### src/rtl/alu_exec_unit.sv
// ============================================================================
// Module   : alu_exec_unit
// Purpose  : ALU execution unit; single-cycle logic/shift/compare/add ops and
//            iterative MUL/DIV/MOD with registered result and done pulse.
// Revision : 1.0 - initial release
// ============================================================================
`default_nettype none

module alu_exec_unit #(
    parameter int WIDTH = 16
) (
    input  logic             clk,
    input  logic             rst,
    input  logic             start,
    input  logic             ADD_e,
    input  logic             SUB_e,
    input  logic             MUL_e,
    input  logic             DIV_e,
    input  logic             MOD_e,
    input  logic             MAX_e,
    input  logic             MIN_e,
    input  logic             NOT_e,
    input  logic             NAND_e,
    input  logic             XNOR_e,
    input  logic             SHL_e,
    input  logic             SHRL_e,
    input  logic             ROL_e,
    input  logic             ROR_e,
    input  logic             SLT_e,
    input  logic [WIDTH-1:0] op_a,
    input  logic [WIDTH-1:0] op_b,
    output logic [WIDTH-1:0] result,
    output logic             zero,
    output logic             err,
    output logic             done,
    output logic             busy
);

    localparam int                c_SHW     = $clog2(WIDTH);
    localparam logic [c_SHW-1:0]  c_CNT_MAX = c_SHW'(WIDTH - 1);
    localparam logic [1:0]        c_K_MUL   = 2'd0;
    localparam logic [1:0]        c_K_DIV   = 2'd1;
    localparam logic [1:0]        c_K_MOD   = 2'd2;

    typedef enum logic [1:0] {
        S_IDLE = 2'd0,
        S_ITER = 2'd1,
        S_DONE = 2'd2
    } state_t;

    state_t             r_state;
    state_t             w_state_nx;
    logic [c_SHW-1:0]   r_cnt;
    logic [1:0]         r_kind;
    logic [WIDTH-1:0]   r_acc;
    logic [WIDTH-1:0]   r_x;
    logic [WIDTH-1:0]   r_y;

    logic [14:0]        w_en;
    logic               w_onehot;
    logic [WIDTH-1:0]   w_single;
    logic [c_SHW-1:0]   w_shamt;
    logic [2*WIDTH-1:0] w_rol2;
    logic [2*WIDTH-1:0] w_ror2;
    logic [WIDTH:0]     w_dsh;
    logic [WIDTH:0]     w_ddiff;
    logic [WIDTH-1:0]   w_acc_nx;
    logic [WIDTH-1:0]   w_x_nx;
    logic [WIDTH-1:0]   w_y_nx;
    logic [WIDTH-1:0]   w_iter_res;
    logic               w_ld;
    logic [WIDTH-1:0]   w_ld_res;
    logic               w_ld_err;
    logic               w_start_iter;

    assign w_en = {SLT_e, ROR_e, ROL_e, SHRL_e, SHL_e, XNOR_e, NAND_e, NOT_e,
                   MIN_e, MAX_e, MOD_e, DIV_e, MUL_e, SUB_e, ADD_e};
    assign w_onehot = (w_en != '0) && ((w_en & (w_en - 15'd1)) == '0);

    // Rotates use a doubled operand so bits shifted out re-enter the other end.
    assign w_shamt = op_b[c_SHW-1:0];
    assign w_rol2  = {op_a, op_a} << w_shamt;
    assign w_ror2  = {op_a, op_a} >> w_shamt;

    always_comb begin
        w_single = '0;
        if (ADD_e)       w_single = op_a + op_b;
        else if (SUB_e)  w_single = op_a - op_b;
        else if (MAX_e)  w_single = ($signed(op_a) > $signed(op_b)) ? op_a : op_b;
        else if (MIN_e)  w_single = ($signed(op_a) < $signed(op_b)) ? op_a : op_b;
        else if (NOT_e)  w_single = ~op_a;
        else if (NAND_e) w_single = ~(op_a & op_b);
        else if (XNOR_e) w_single = ~(op_a ^ op_b);
        else if (SHL_e)  w_single = op_a << w_shamt;
        else if (SHRL_e) w_single = op_a >> w_shamt;
        else if (ROL_e)  w_single = w_rol2[2*WIDTH-1:WIDTH];
        else if (ROR_e)  w_single = w_ror2[WIDTH-1:0];
        else if (SLT_e)  w_single = {{(WIDTH-1){1'b0}}, ($signed(op_a) < $signed(op_b))};
    end

    // MUL: acc=product, x=multiplicand, y=multiplier.
    // DIV/MOD: acc=partial remainder, x=dividend shifting into quotient, y=divisor.
    assign w_dsh   = {r_acc, r_x[WIDTH-1]};
    assign w_ddiff = w_dsh - {1'b0, r_y};

    always_comb begin
        w_acc_nx = r_acc;
        w_x_nx   = r_x;
        w_y_nx   = r_y;
        if (r_kind == c_K_MUL) begin
            w_acc_nx = r_y[0] ? (r_acc + r_x) : r_acc;
            w_x_nx   = r_x << 1;
            w_y_nx   = r_y >> 1;
        end else if (!w_ddiff[WIDTH]) begin
            w_acc_nx = w_ddiff[WIDTH-1:0];
            w_x_nx   = {r_x[WIDTH-2:0], 1'b1};
        end else begin
            w_acc_nx = w_dsh[WIDTH-1:0];
            w_x_nx   = {r_x[WIDTH-2:0], 1'b0};
        end
    end

    assign w_iter_res = (r_kind == c_K_DIV) ? w_x_nx : w_acc_nx;

    always_ff @(posedge clk or posedge rst) begin
        if (rst) r_state <= S_IDLE;
        else     r_state <= w_state_nx;
    end

    always_comb begin
        w_state_nx   = r_state;
        w_ld         = 1'b0;
        w_ld_res     = '0;
        w_ld_err     = 1'b0;
        w_start_iter = 1'b0;
        case (r_state)
            S_IDLE: begin
                if (start) begin
                    if (!w_onehot) begin
                        w_state_nx = S_DONE;
                        w_ld       = 1'b1;
                        w_ld_err   = 1'b1;
                    end else if (MUL_e) begin
                        w_state_nx   = S_ITER;
                        w_start_iter = 1'b1;
                    end else if (DIV_e || MOD_e) begin
                        if (op_b == '0) begin
                            w_state_nx = S_DONE;
                            w_ld       = 1'b1;
                            w_ld_res   = DIV_e ? '1 : op_a;
                            w_ld_err   = 1'b1;
                        end else begin
                            w_state_nx   = S_ITER;
                            w_start_iter = 1'b1;
                        end
                    end else begin
                        w_state_nx = S_DONE;
                        w_ld       = 1'b1;
                        w_ld_res   = w_single;
                    end
                end
            end
            S_ITER: begin
                if (r_cnt == '0) begin
                    w_state_nx = S_DONE;
                    w_ld       = 1'b1;
                    w_ld_res   = w_iter_res;
                end
            end
            S_DONE:  w_state_nx = S_IDLE;
            default: w_state_nx = S_IDLE;
        endcase
    end

    always_ff @(posedge clk or posedge rst) begin
        if (rst) begin
            result <= '0;
            zero   <= 1'b1;
            err    <= 1'b0;
            r_cnt  <= '0;
            r_kind <= c_K_MUL;
            r_acc  <= '0;
            r_x    <= '0;
            r_y    <= '0;
        end else begin
            if (w_ld) begin
                result <= w_ld_res;
                zero   <= (w_ld_res == '0);
                err    <= w_ld_err;
            end
            if (w_start_iter) begin
                r_acc  <= '0;
                r_x    <= op_a;
                r_y    <= op_b;
                r_cnt  <= c_CNT_MAX;
                r_kind <= MUL_e ? c_K_MUL : (DIV_e ? c_K_DIV : c_K_MOD);
            end else if (r_state == S_ITER) begin
                r_acc <= w_acc_nx;
                r_x   <= w_x_nx;
                r_y   <= w_y_nx;
                r_cnt <= r_cnt - c_SHW'(1);
            end
        end
    end

    assign busy = (r_state != S_IDLE);
    assign done = (r_state == S_DONE);

endmodule

`default_nettype wire
### config.mk
export PLATFORM = ihp-sg13g2
export DESIGN_NAME = alu_exec_unit
export DESIGN_NICKNAME = d
export VERILOG_FILES = /design/src/rtl/alu_exec_unit.sv
export SDC_FILE = /design/constraint.sdc
export NUM_CORES = 1
export LEC_CHECK = 0
export ABC_AREA = 1
export BUFFER_PORTS_ARGS = -buffer_cell sg13g2_buf_2
export CAP_MARGIN = 25
export CORE_UTILIZATION = 64
export DETAILED_ROUTE_END_ITERATION = 10
export MAX_ROUTING_LAYER = Metal4
export PLACE_DENSITY = 0.88
export SYNTH_ARGS = -nofsm -noshare
export SYNTH_HDL_FRONTEND = slang
export SYNTH_SLANG_ARGS = --single-unit
### constraint.sdc
create_clock -name clk -period 3.9 [get_ports clk]
set_input_delay 0.975 -clock clk [delete_from_list [all_inputs] [get_ports clk]]
set_output_delay 0.975 -clock clk [all_outputs]
set_load 0.02 [all_outputs]
# Word level (Yosys, flattened, before mapping)
# Index checks and enable logic that the tools add are counted.
# Widths: inputs -> output; s select.
[totals]
rom_bits = 0
output_inout_bits = 20
mem_bits_rw = 0
ff_bits = 74
elab_cells = 110
mem_count = 0
inputBits = 50
latchBits = 0
[classes]
n_mul = 0
shift = 4
n_addsub = 6
mux = 64
bitwise = 6
n_reduce_logical = 14
magnitude_cmp = 2
n_eq_ne = 5
n_div = 0
[op_table]
columns = ["op", "n"]
rows = [
  ["$mux 16", 31],
  ["$not 16->16", 3],
  ["$add 16x16->16", 2],
  ["$logic_not 16->1", 2],
  ["$pmux 16 s2", 1],
  ["$shl 32x4->32", 1],
  ["$shr 32x4->16", 1],
  ["$mux 1", 20],
  ["$sub 17x16->17", 1],
  ["$and 16x16->16", 1],
  ["$gt 16x16->1", 1],
  ["$lt 16x16->1", 1],
  ["$mux 2", 8],
  ["$shl 16x4->16", 1],
  ["$shr 16x4->16", 1],
  ["$sub 16x16->16", 1],
  ["$xor 16x16->16", 1],
  ["$and 15x15->15", 1],
  ["$logic_not 15->1", 1],
  ["$reduce_bool 15->1", 1],
  ["$sub 15x1->15 const B", 1],
  ["$mux 4", 2],
  ["$reduce_bool 2->1", 3],
  ["$eq 2x1->1 const B", 2],
  ["other kinds (10)", 13],
]

# Depth between registers and ports, before layout
# Gate-level depths: netlist (run 1).
[logic_depth]
word_depth = 19
ltp_mapped = 40
mapped_depth_nobuf = 37

# Least setup slack after synthesis (run 1)
# No wires, ideal clock.
[synth_path]
kind = "input port to flip-flop"
start = "in op_b[0]"
end = "reg zero"
setup_ps = 125
t_required_ps = 3775
arrival_time_ps = 3145
path_slack_ps = 629
path_buffers = 4
stages = 38
path_cell_list = "buf_8 -> inv_8 -> nor2_1 -> o21ai_1 -> nand2_1 -> nand2_2 -> nand2_2 -> nand2_2 -> nand2_1 -> nand2_2 -> nand2_2 -> nand2_2 -> nand2_1 -> nand2_2 -> nand2_2 -> nand2_2 -> nand2_2 -> nand2_1 -> [2 not listed] -> nand3_1 -> buf_8 -> nand2_2 -> nand2_2 -> buf_8 -> buf_8 -> o21ai_1 -> nand3_1 -> nand2_1 -> nand2_1 -> nand2_1 -> nand2_1 -> nand2_1 -> nand2_1 -> nor2_1 -> nand2_1 -> nor2_2 -> nand3_1"
[synth_between]
elab_chain_cells = 19
word_cells_on_any_way = 40
cone_classes = "add/sub: 2; order compare: 2; shift: 4; mux: 26; bitwise: 4; reduce/logical: 2"
[synth_rtl]
columns = ["element", "line_no", "text"]
rows = [
  ["start, declared", "31", "input logic [WIDTH-1:0] op_b,"],
  ["$lt 16x16->1", "90, 98", ""],
  ["$mux 1", "98", "else if (SLT_e) w_single = {{(WIDTH-1){1'b0}}, ($signed(op_a) < $signed(op_b))};"],
  ["$mux 16", "97", "else if (ROR_e) w_single = w_ror2[WIDTH-1:0];"],
  ["$mux 16", "96", "else if (ROL_e) w_single = w_rol2[2*WIDTH-1:WIDTH];"],
  ["$mux 16", "95", "else if (SHRL_e) w_single = op_a >> w_shamt;"],
  ["$mux 16", "94", "else if (SHL_e) w_single = op_a << w_shamt;"],
  ["$mux 16", "93", "else if (XNOR_e) w_single = ~(op_a ^ op_b);"],
  ["$mux 16", "92", "else if (NAND_e) w_single = ~(op_a & op_b);"],
  ["[3 not listed]", "n/a", ""],
  ["$mux 16", "88", "else if (SUB_e) w_single = op_a - op_b;"],
  ["$mux 16", "87", "if (ADD_e) w_single = op_a + op_b;"],
  ["$mux 16", "146", "end else if (DIV_e || MOD_e) begin"],
  ["$mux 16", "143", "end else if (MUL_e) begin"],
  ["$mux 16", "139", "if (!w_onehot) begin"],
  ["$mux 16", "138", "if (start) begin"],
  ["$pmux 16 s2", "136", "case (r_state)"],
  ["$logic_not 16->1", "188", "zero <= (w_ld_res == '0);"],
  ["end signal, assigned", "188", ""],
  ["end, declared", "33", "output logic zero,"],
]
# Parallel ways exist; a longest one is shown, timed or not.
# A chain may end at the register's enable or synchronous reset.

# Final worst setup path (run 1)
[layout_path]
start = "in op_b[3]"
end = "reg zero"
# The elaborated chain is that of the path after synthesis.

==> impl_metrics.json, run 1 <==
{
  "final_util_pct": 69.8,
  "slowest_delay_ns": 0.20,
  "drt_iter0_markers": 1458,
  "tightest_slew_ns": 0.448,
  "cts.path.max_buffers": 2,
  "synth_area_um2": 18700,
  "grt_start_max_net_pins": 17,
  "synth_comb_area_leader": "simple AND/OR/NAND/NOR gates",
  "area_growth_pct": 5.57,
  "io_buffer_count": 69,
  "setup_viol": 0,
  "timing.critical_path.to_type": "flip-flop",
  "status": "finished, violations left",
  "std_cell_rows": 44,
  "hold_buffers": 0,
  "finalCriticalPeriod_ns": 3.66,
  "grt_use_total_pct": 21.9,
  "post-route-drc-count": 0,
  "n_fill_cell": 1499,
  "violations": "max-fanout violations",
  "path_common_cell": "nand2_2",
  "dp_hpwl_um": 41900,
  "start_util_pct": 66.1,
  "synthXorXnorAreaFrac_pct": 3.64,
  "peakVddDrop_mv": 3.47,
  "synth_compound_area_share_pct": 25.5,
  "ys_ff_latch": 74,
  "die_area_um2": 42500,
  "hold_path_class": "reg -> reg",
  "critPathLaunchType": "input pin",
  "critPathArrivalTime_ns": 3.83,
  "placed_cell_area_um2": 19000,
  "final_nets": 1951,
  "synth_fp_nets": 1868,
  "vias": 13224,
  "wire_per_inst_um": 27.0,
  "grt_first_pass_wirelength_um": 78300,
  "io_pins": 70,
  "first_pass_iters": 5,
  "critPathCapture": "zero",
  "yosysSeqAreaShare_pct": 19.3,
  "final_antenna_net_count": 0,
  "drv_cap": 0,
  "synth.mux.area_fraction_pct": 1.55,
  "hold_viol_final": 0,
  "ff2ff_path_depth": 32,
  "rsz0062_at_grt": "false",
  "htreeDepth": 4,
  "max-slew-margin-rel_pct": 82.1,
  "die_y_um": 206,
  "cp_max_fo": 8,
  "drv_fanout": 1,
  "viasPerCell": 6.94,
  "clk_latency_ns": 0.30,
  "synth_area_per_cell_um2": 10.3,
  "maxSlewViolCount": 0,
  "timing.critical_path.slowest_stage_cell": "nand2_2",
  "taps": 0,
  "finalCritPeriodShare_pct": 93.7,
  "holdCritStartpoint": "result[3]",
  "max_freq_mhz": 274,
  "worstReg2RegEnd": "zero",
  "diodes": 0,
  "grt_pass1_vias": 11942,
  "coreArea_um2": 28300,
  "critPathRequiredTime_ns": 4.07,
  "clk_pin_slew_ns": 0.03,
  "ys_warn_count": 1,
  "drive_gt1_share_pct": 8.87,
  "finalInstanceArea_um2": 19800,
  "rrSetupSlack_ns": 0.56,
  "leakage_nw": 632,
  "antenna_found_initial": 0,
  "postSynthCellCount": 1818,
  "clock-sinks": 74,
  "crit_start": "op_b[3]",
  "dp_cells": 1880,
  "globalplace.congestion": 0.827,
  "synth.distinct_cells": 38,
  "grt_overflow_total": 0,
  "cts_buffers": 17,
  "pwr_density_cell_nw_per_um2": 119,
  "dieWidth_um": 206,
  "path_class": "in -> reg",
  "synthSimpleGateAreaFrac_pct": 35.6,
  "final_cells": 1905,
  "regToRegStartpoint": "r_y[0]",
  "wl_um": 51400,
  "finalClockSkew_ns": 0.0120,
  "total_power_mw": 2.35,
  "clockRootBuffer": "buf_8",
  "cts_tree": "built"
}
repair_timing:
action                                  in CTS  in global routing
endpoints found under the setup margin       0                  1
setup buffers                                0                  2
resized for setup                            0                  1
routing by layer:
metal,share of wire (%),wire (um),vias to the layer above,track usage [%]
Metal2,42,21800,5931,38.2
Metal3,43,22000,1133,23.9
Metal4,15,7700,0,3.03
Metal1,-,-,6160,-
Metal5,0,0,-,-
cells by family after synthesis:
group,count (synthesis)
compound gates,491
flops,74
xor+xnor,47
simple gates,819
mux,16
buf+inv,371
Yosys cell counts:
| cell | n | area (um2) |
|---|---|---|
| inv_8 | 3 | 54.4 |
| nor2_1 | 150 | 1090 |
| xnor2_1 | 29 | 421 |
| nand3b_1 | 6 | 76.2 |
| nor4_1 | 3 | 32.7 |
| buf_2 | 14 | 127 |
| and2_1 | 8 | 72.6 |
| a22oi_1 | 32 | 347 |
| o21ai_1 | 192 | 1740 |
| nor2b_2 | 1 | 12.7 |
| inv_4 | 1 | 10.9 |
| xor2_1 | 18 | 261 |
| dfrbpq_1 | 74 | 3630 |
| inv_1 | 209 | 1140 |
| nand4_1 | 12 | 131 |
| or3_1 | 1 | 12.7 |
| inv_2 | 1 | 7.26 |
| a21oi_1 | 211 | 1910 |
| buf_4 | 11 | 160 |
| buf_1 | 120 | 871 |
| buf_8 | 10 | 236 |
| a21o_1 | 25 | 318 |
| nand2_2 | 57 | 621 |
| nand2b_2 | 3 | 43.5 |
| or4_1 | 2 | 29.0 |
| nand2_1 | 383 | 2780 |
| a21oi_2 | 2 | 29.0 |
| nor2_2 | 10 | 109 |
| nand2b_1 | 26 | 236 |
| nand3_1 | 128 | 1160 |
| buf_16 | 2 | 90.7 |
| or2_1 | 1 | 9.07 |
| and4_1 | 1 | 14.5 |
| nor2b_1 | 14 | 127 |
| mux2_1 | 16 | 290 |
| a221oi_1 | 29 | 421 |
| and3_1 | 1 | 12.7 |
| nor3_1 | 12 | 109 |
where the power goes:
part	switching [mW]	internal, mW
clock	0.260	0.618
combinational	0.338	0.154
sequential	0.00265	0.977
sequential cells by signal, summed over array words and instances, names as in the netlist:
signal and cells:
err 1, r_state 2, r_y 16, result 16
r_kind 2, r_x 16, zero 1, r_acc 16
r_cnt 4
final cells by class:
type                       instances  area [um2]  area share (%)
clock inverter                     6        32.7           0.165
inverter                         214        1210            6.12
sequential                        74        3630            18.3
timing repair buffer             221        1740            8.80
multi-input combinational       1373       12400            62.8
clock buffer                      17         749            3.79
how the worst min path moves through the flow:
| stage | endpoint | cells past startpoint |
|---|---|---|
| final | result[3] | 2 |
| after detailed placement | result[3] | 2 |
| after global routing | r_kind[1] | 2 |
| after CTS | r_kind[1] | 2 |
| after floorplan | r_kind[1] | 2 |
| after global placement | result[3] | 2 |
placed cells by master (no fill, tap or decap), drive strengths merged:
| master | n |
|---|---|
| nor2 | 160 |
| and3 | 1 |
| a21o | 25 |
| a221oi | 29 |
| or2 | 1 |
| buf | 238 |
| a22oi | 32 |
| nor4 | 3 |
| nand2 | 440 |
| inv | 220 |
| or4 | 2 |
| nand4 | 12 |
| xnor2 | 29 |
| xor2 | 18 |
| a21oi | 213 |
| nor3 | 12 |
| dfrbpq | 74 |
| nand3 | 128 |
| nor2b | 15 |
| or3 | 1 |
| and2 | 8 |
| o21ai | 192 |
| mux2 | 16 |
| nand2b | 29 |
| and4 | 1 |
| nand3b | 6 |
per-stage QoR:
stage / hold slack [ns] / worst slack (ns) / TNS (ns)
floorplan: 0.279 / 0.629 / 0
global placement: 0.290 / -0.0134 / -0.0134
detailed placement: 0.293 / -0.0598 / -0.0598
CTS: 0.313 / 0.239 / 0
global route: 0.342 / 0.0208 / 0
finish: 0.321 / 0.244 / 0
worst max-delay path: cells and delay by family:
| kind | cells | cell delay [ns] |
|---|---|---|
| buffers and inverters | 2 | 0.31 |
| and+or+nand+nor | 31 | 2.28 |
| AOI/OAI and AO/OA | 1 | 0.12 |
| xor gates and xnor gates | 1 | 0.16 |
Power figures use the tool's default switching activity.
==> inputs of run 2 (changes only) <==
CORE_UTILIZATION = 58   (was 64)
PLACE_DENSITY = 0.85   (was 0.88)
clock period = 3.05 ns   (was 3.9 ns; I/O delays follow)
==> impl_metrics.json, run 2 (synthesis results as in run 1) <==
{
  "drv_fanout": 1,
  "final.setup.worst_slack_ns": -0.116,
  "globalplace.congestion": 0.771,
  "std_cell_rows": 47,
  "io_pins": 70,
  "taps": 0,
  "timing.critical_path.slowest_stage_cell": "dfrbpq_2",
  "wl_um": 59500,
  "clock-sinks": 74,
  "coreArea_um2": 31800,
  "tightest_slew_ns": 0.344,
  "path_delay_family": "simple AND/OR/NAND/NOR gates",
  "grt_use_total_pct": 22.3,
  "critPathLaunchType": "flip-flop",
  "peakVddDrop_mv": 4.77,
  "timing.critical_path.to_type": "flip-flop",
  "diodes": 0,
  "slowest_delay_ns": 0.21,
  "rrSetupSlack_ns": -0.12,
  "hold_viol_final": 0,
  "rsz0062_at_grt": "true",
  "critPathArrivalTime_ns": 3.34,
  "die_area_um2": 46100,
  "dp_slack_ns": -0.296,
  "path_common_cell": "nand2_2",
  "start_util_pct": 58.9,
  "ff2ff_path_depth": 33,
  "violations": "max-fanout violations, negative setup slack",
  "grt_pass1_vias": 12775,
  "maxSlewViolCount": 0,
  "worstReg2RegEnd": "zero",
  "path_class": "reg -> reg",
  "clockRootBuffer": "buf_8",
  "holdCritStartpoint": "r_kind[1]",
  "drt_iter0_markers": 1704,
  "cp_max_fo": 4,
  "max_freq_mhz": 316,
  "cts_buffers": 17,
  "grt_overflow_total": 0,
  "grt_start_max_net_pins": 17,
  "max-slew-margin-rel_pct": 86.3,
  "final_cell_mix": "nand2_1, buf_1, inv_1",
  "drv_cap": 0,
  "post-route-drc-count": 0,
  "clk_pin_slew_ns": 0.03,
  "dp_hpwl_um": 45200,
  "n_fill_cell": 1585,
  "grt_first_pass_wirelength_um": 85800,
  "area_growth_pct": 17.7,
  "htreeDepth": 4,
  "hold_path_class": "reg -> reg",
  "antenna_found_initial": 0,
  "layout_commonest_cell": "nand2_1",
  "cts_tree": "built",
  "finalClockSkew_ns": 0.00699,
  "critPathBufInv": 4,
  "viasPerCell": 6.93,
  "total_power_mw": 3.16,
  "min_delay_worst_endpoint": "r_kind[1]",
  "regToRegStartpoint": "r_y[0]",
  "die_y_um": 215,
  "final_nets": 2176,
  "dieWidth_um": 215,
  "status": "finished, violations left",
  "clk_latency_ns": 0.30,
  "io_buffer_count": 69,
  "vias": 14769,
  "finalCriticalPeriod_ns": 3.17,
  "critPathRequiredTime_ns": 3.23,
  "cts.path.max_buffers": 2,
  "leakage_nw": 755,
  "final_antenna_net_count": 0,
  "first_pass_iters": 7,
  "holdPathStages": 2,
  "wire_per_inst_um": 27.9,
  "final_util_pct": 69.3,
  "drive_gt1_share_pct": 13.0,
  "setup_viol": 3,
  "finalCritPeriodShare_pct": 104,
  "pwr_density_cell_nw_per_um2": 143
}
-- run 2: worst min-delay path, delay by kind of cell (launching register included) --
kind / cells / cell delay (ns)
flip-flops: 1 / 0.19
AO/OA/AOI/OAI: 1 / 0.04
AND/OR/NAND/NOR: 1 / 0.05
-- run 2: layout make-up --
class | count | area, um2 | area share (%)
multi-input cells | 1373 | 12600 | 57.3
inverters | 214 | 1220 | 5.53
clock buffers | 17 | 749 | 3.40
flip-flops and latches | 74 | 3630 | 16.5
repair buffers | 446 | 3800 | 17.2
clock inverters | 6 | 32.7 | 0.148
-- run 2: worst max-delay path by stage --
stage | start | end | slack, ns | depth (start not counted)
after floorplan | op_b[0] | zero | 0.009 | 38
after global placement | op_b[1] | zero | -0.19 | 28
after detailed placement | op_b[1] | zero | -0.30 | 28
after CTS | op_b[1] | zero | 0.03 | 28
after global routing | r_y[1] | zero | -0.27 | 33
final | r_y[0] | zero | -0.12 | 33
-- run 2: report_power, final --
group | total (mW) | internal (mW) | switching, mW
Combinational | 0.758 | 0.278 | 0.479
Sequential | 1.25 | 1.25 | 0.00333
Clock | 1.15 | 0.790 | 0.357
-- run 2: metal layers --
| metal | wire, um | global-route usage, % |
|---|---|---|
| Metal4 | 10400 | 1.97 |
| Metal5 | 0 | - |
| Metal2 | 24400 | 40.2 |
| Metal3 | 24700 | 24.2 |
-- run 2: what timing repair did --
| item | 4_1_cts | 5_1_grt |
|---|---|---|
| hold buffers | 0 | 0 |
| gates resized for setup | 5 | 96 |
| setup buffers | 11 | 49 |
| pin swaps | 3 | 48 |
| endpoints found under the setup margin | 1 | 10 |
-- run 2: stage by stage --
stage	setup TNS, ns	hold slack (ns)	cells	cell area [um2]
final	-0.201	0.313	2130	22100
after global routing	-0.984	0.320	2130	22100
after CTS	0	0.305	2087	21300
after detailed placement	-0.625	0.292	2053	20400
after global placement	-0.317	0.290	2053	20400
after floorplan	0	0.279	1818	18700
==> inputs of run 3 (changes only) <==
PLACE_DENSITY = 0.87   (was 0.85)
==> impl_metrics.json, run 3 (synthesis results as in run 1) <==
{
  "final.setup.worst_slack_ns": -0.101,
  "die_y_um": 215,
  "htreeDepth": 4,
  "vias": 14369,
  "rsz0062_at_grt": "true",
  "start_util_pct": 58.9,
  "cts.path.max_buffers": 2,
  "status": "finished, violations left",
  "drv_cap": 0,
  "final_cells": 2115,
  "timing.critical_path.slowest_stage_cell": "dfrbpq_2",
  "wire_per_inst_um": 27.1,
  "path_common_cell": "nand2_2",
  "critPathArrivalTime_ns": 3.32,
  "post-route-drc-count": 0,
  "drive_gt1_share_pct": 12.2,
  "io_buffer_count": 69,
  "violations": "max-fanout violations, negative setup slack",
  "path_class": "reg -> reg",
  "die_area_um2": 46100,
  "final_util_pct": 68.3,
  "wl_um": 57200,
  "drt_iter0_markers": 1828,
  "dieWidth_um": 215,
  "clk_pin_slew_ns": 0.03,
  "max_freq_mhz": 317,
  "placed_cell_area_um2": 20400,
  "area_growth_pct": 15.9,
  "maxSlewViolCount": 0,
  "critPathLaunchType": "flip-flop",
  "grt_first_pass_wirelength_um": 84200,
  "grt_overflow_total": 0,
  "clk_latency_ns": 0.30,
  "finalClockSkew_ns": 0.00697,
  "antenna_found_initial": 0,
  "whs_ns": 0.302,
  "drv_fanout": 1,
  "grt_start_max_net_pins": 17,
  "viasPerCell": 6.79,
  "dp_cells": 2058,
  "timing.critical_path.to_type": "flip-flop",
  "grt_use_total_pct": 21.7,
  "clock-sinks": 74,
  "taps": 0,
  "final_nets": 2161,
  "cts_tree": "built",
  "max-slew-margin-rel_pct": 85.1,
  "critPathBufInv": 5,
  "leakage_nw": 773,
  "finalInstanceArea_um2": 21700,
  "final_antenna_net_count": 0,
  "diodes": 0,
  "dp_slack_ns": -0.237,
  "dp_hpwl_um": 44600,
  "cp_max_fo": 4,
  "hold_viol_final": 0,
  "layout_commonest_cell": "nand2_1",
  "tightest_slew_ns": 0.374,
  "path_delay_family": "simple AND/OR/NAND/NOR gates",
  "finalCritPeriodShare_pct": 103,
  "hold_path_class": "reg -> reg",
  "first_pass_iters": 5,
  "clockRootBuffer": "buf_8",
  "io_pins": 70,
  "globalplace.congestion": 0.746,
  "grt_pass1_vias": 12648,
  "cts_buffers": 17,
  "pwr_density_cell_nw_per_um2": 144,
  "setup_viol": 2,
  "final_cell_mix": "nand2_1, buf_1, inv_1",
  "peakVddDrop_mv": 3.74,
  "slowest_delay_ns": 0.21,
  "std_cell_rows": 47,
  "finalCriticalPeriod_ns": 3.15,
  "critPathRequiredTime_ns": 3.22,
  "coreArea_um2": 31800
}
-- run 3: metrics by stage --
stage / setup TNS (ns) / total power, mW
6_report: -0.148 / 3.13
5_1_grt: -1.12 / 3.22
4_1_cts: 0 / 3.08
3_5_place_dp: -1.43 / 1.94
3_3_place_gp: -0.273 / 1.92
2_1_floorplan: 0 / 1.70
-- run 3: worst paths after layout --
kind                              to  startpoint  slack [ns]  cells past startpoint
max reg2reg                     zero      r_y[0]       -0.10                     34
min reg2reg                result[3]   result[3]        0.30                      2
max in group asynchronous   r_acc[4]         rst        1.55                      4
max                             zero      r_y[0]       -0.10                     34
min                        result[3]   result[3]        0.30                      2
min in group asynchronous    r_y[15]         rst        0.89                      2
-- run 3: cell type report --
type	instances	area (um2)
clock buffers	17	749
clock inverters	6	32.7
fillers	1606	10100
inverters	214	1220
multi-input cells	1373	12600
flip-flops and latches	74	3630
repair buffers	431	3510
-- run 3: worst min-delay path: stages (launching register included) --
cell	delay (ns)
dfrbpq_1	0.17
nand2_1	0.04
nand2_1	0.05
-- run 3: routing by layer --
layer / vias up / routed length [um] / track usage [%]
Metal2: 6385 / 24100 / 38.6
Metal4: 0 / 9540 / 3.34
Metal1: 6592 / - / -
Metal3: 1392 / 23600 / 23.0
Metal5: - / 0 / -
-- run 3: timing repair --
item                                   in CTS  in global routing
setup buffers                               3                 33
resized for setup                           0                 72
setup endpoints to repair                   1                 13
hold buffers                                0                  0
pin swaps                                   2                 35
endpoints found under the hold margin       0                  0
-- run 3: power breakdown --
group,switching (mW),internal [mW]
logic,0.466,0.262
registers,0.00356,1.25
clock network,0.354,0.790
total,0.823,2.30
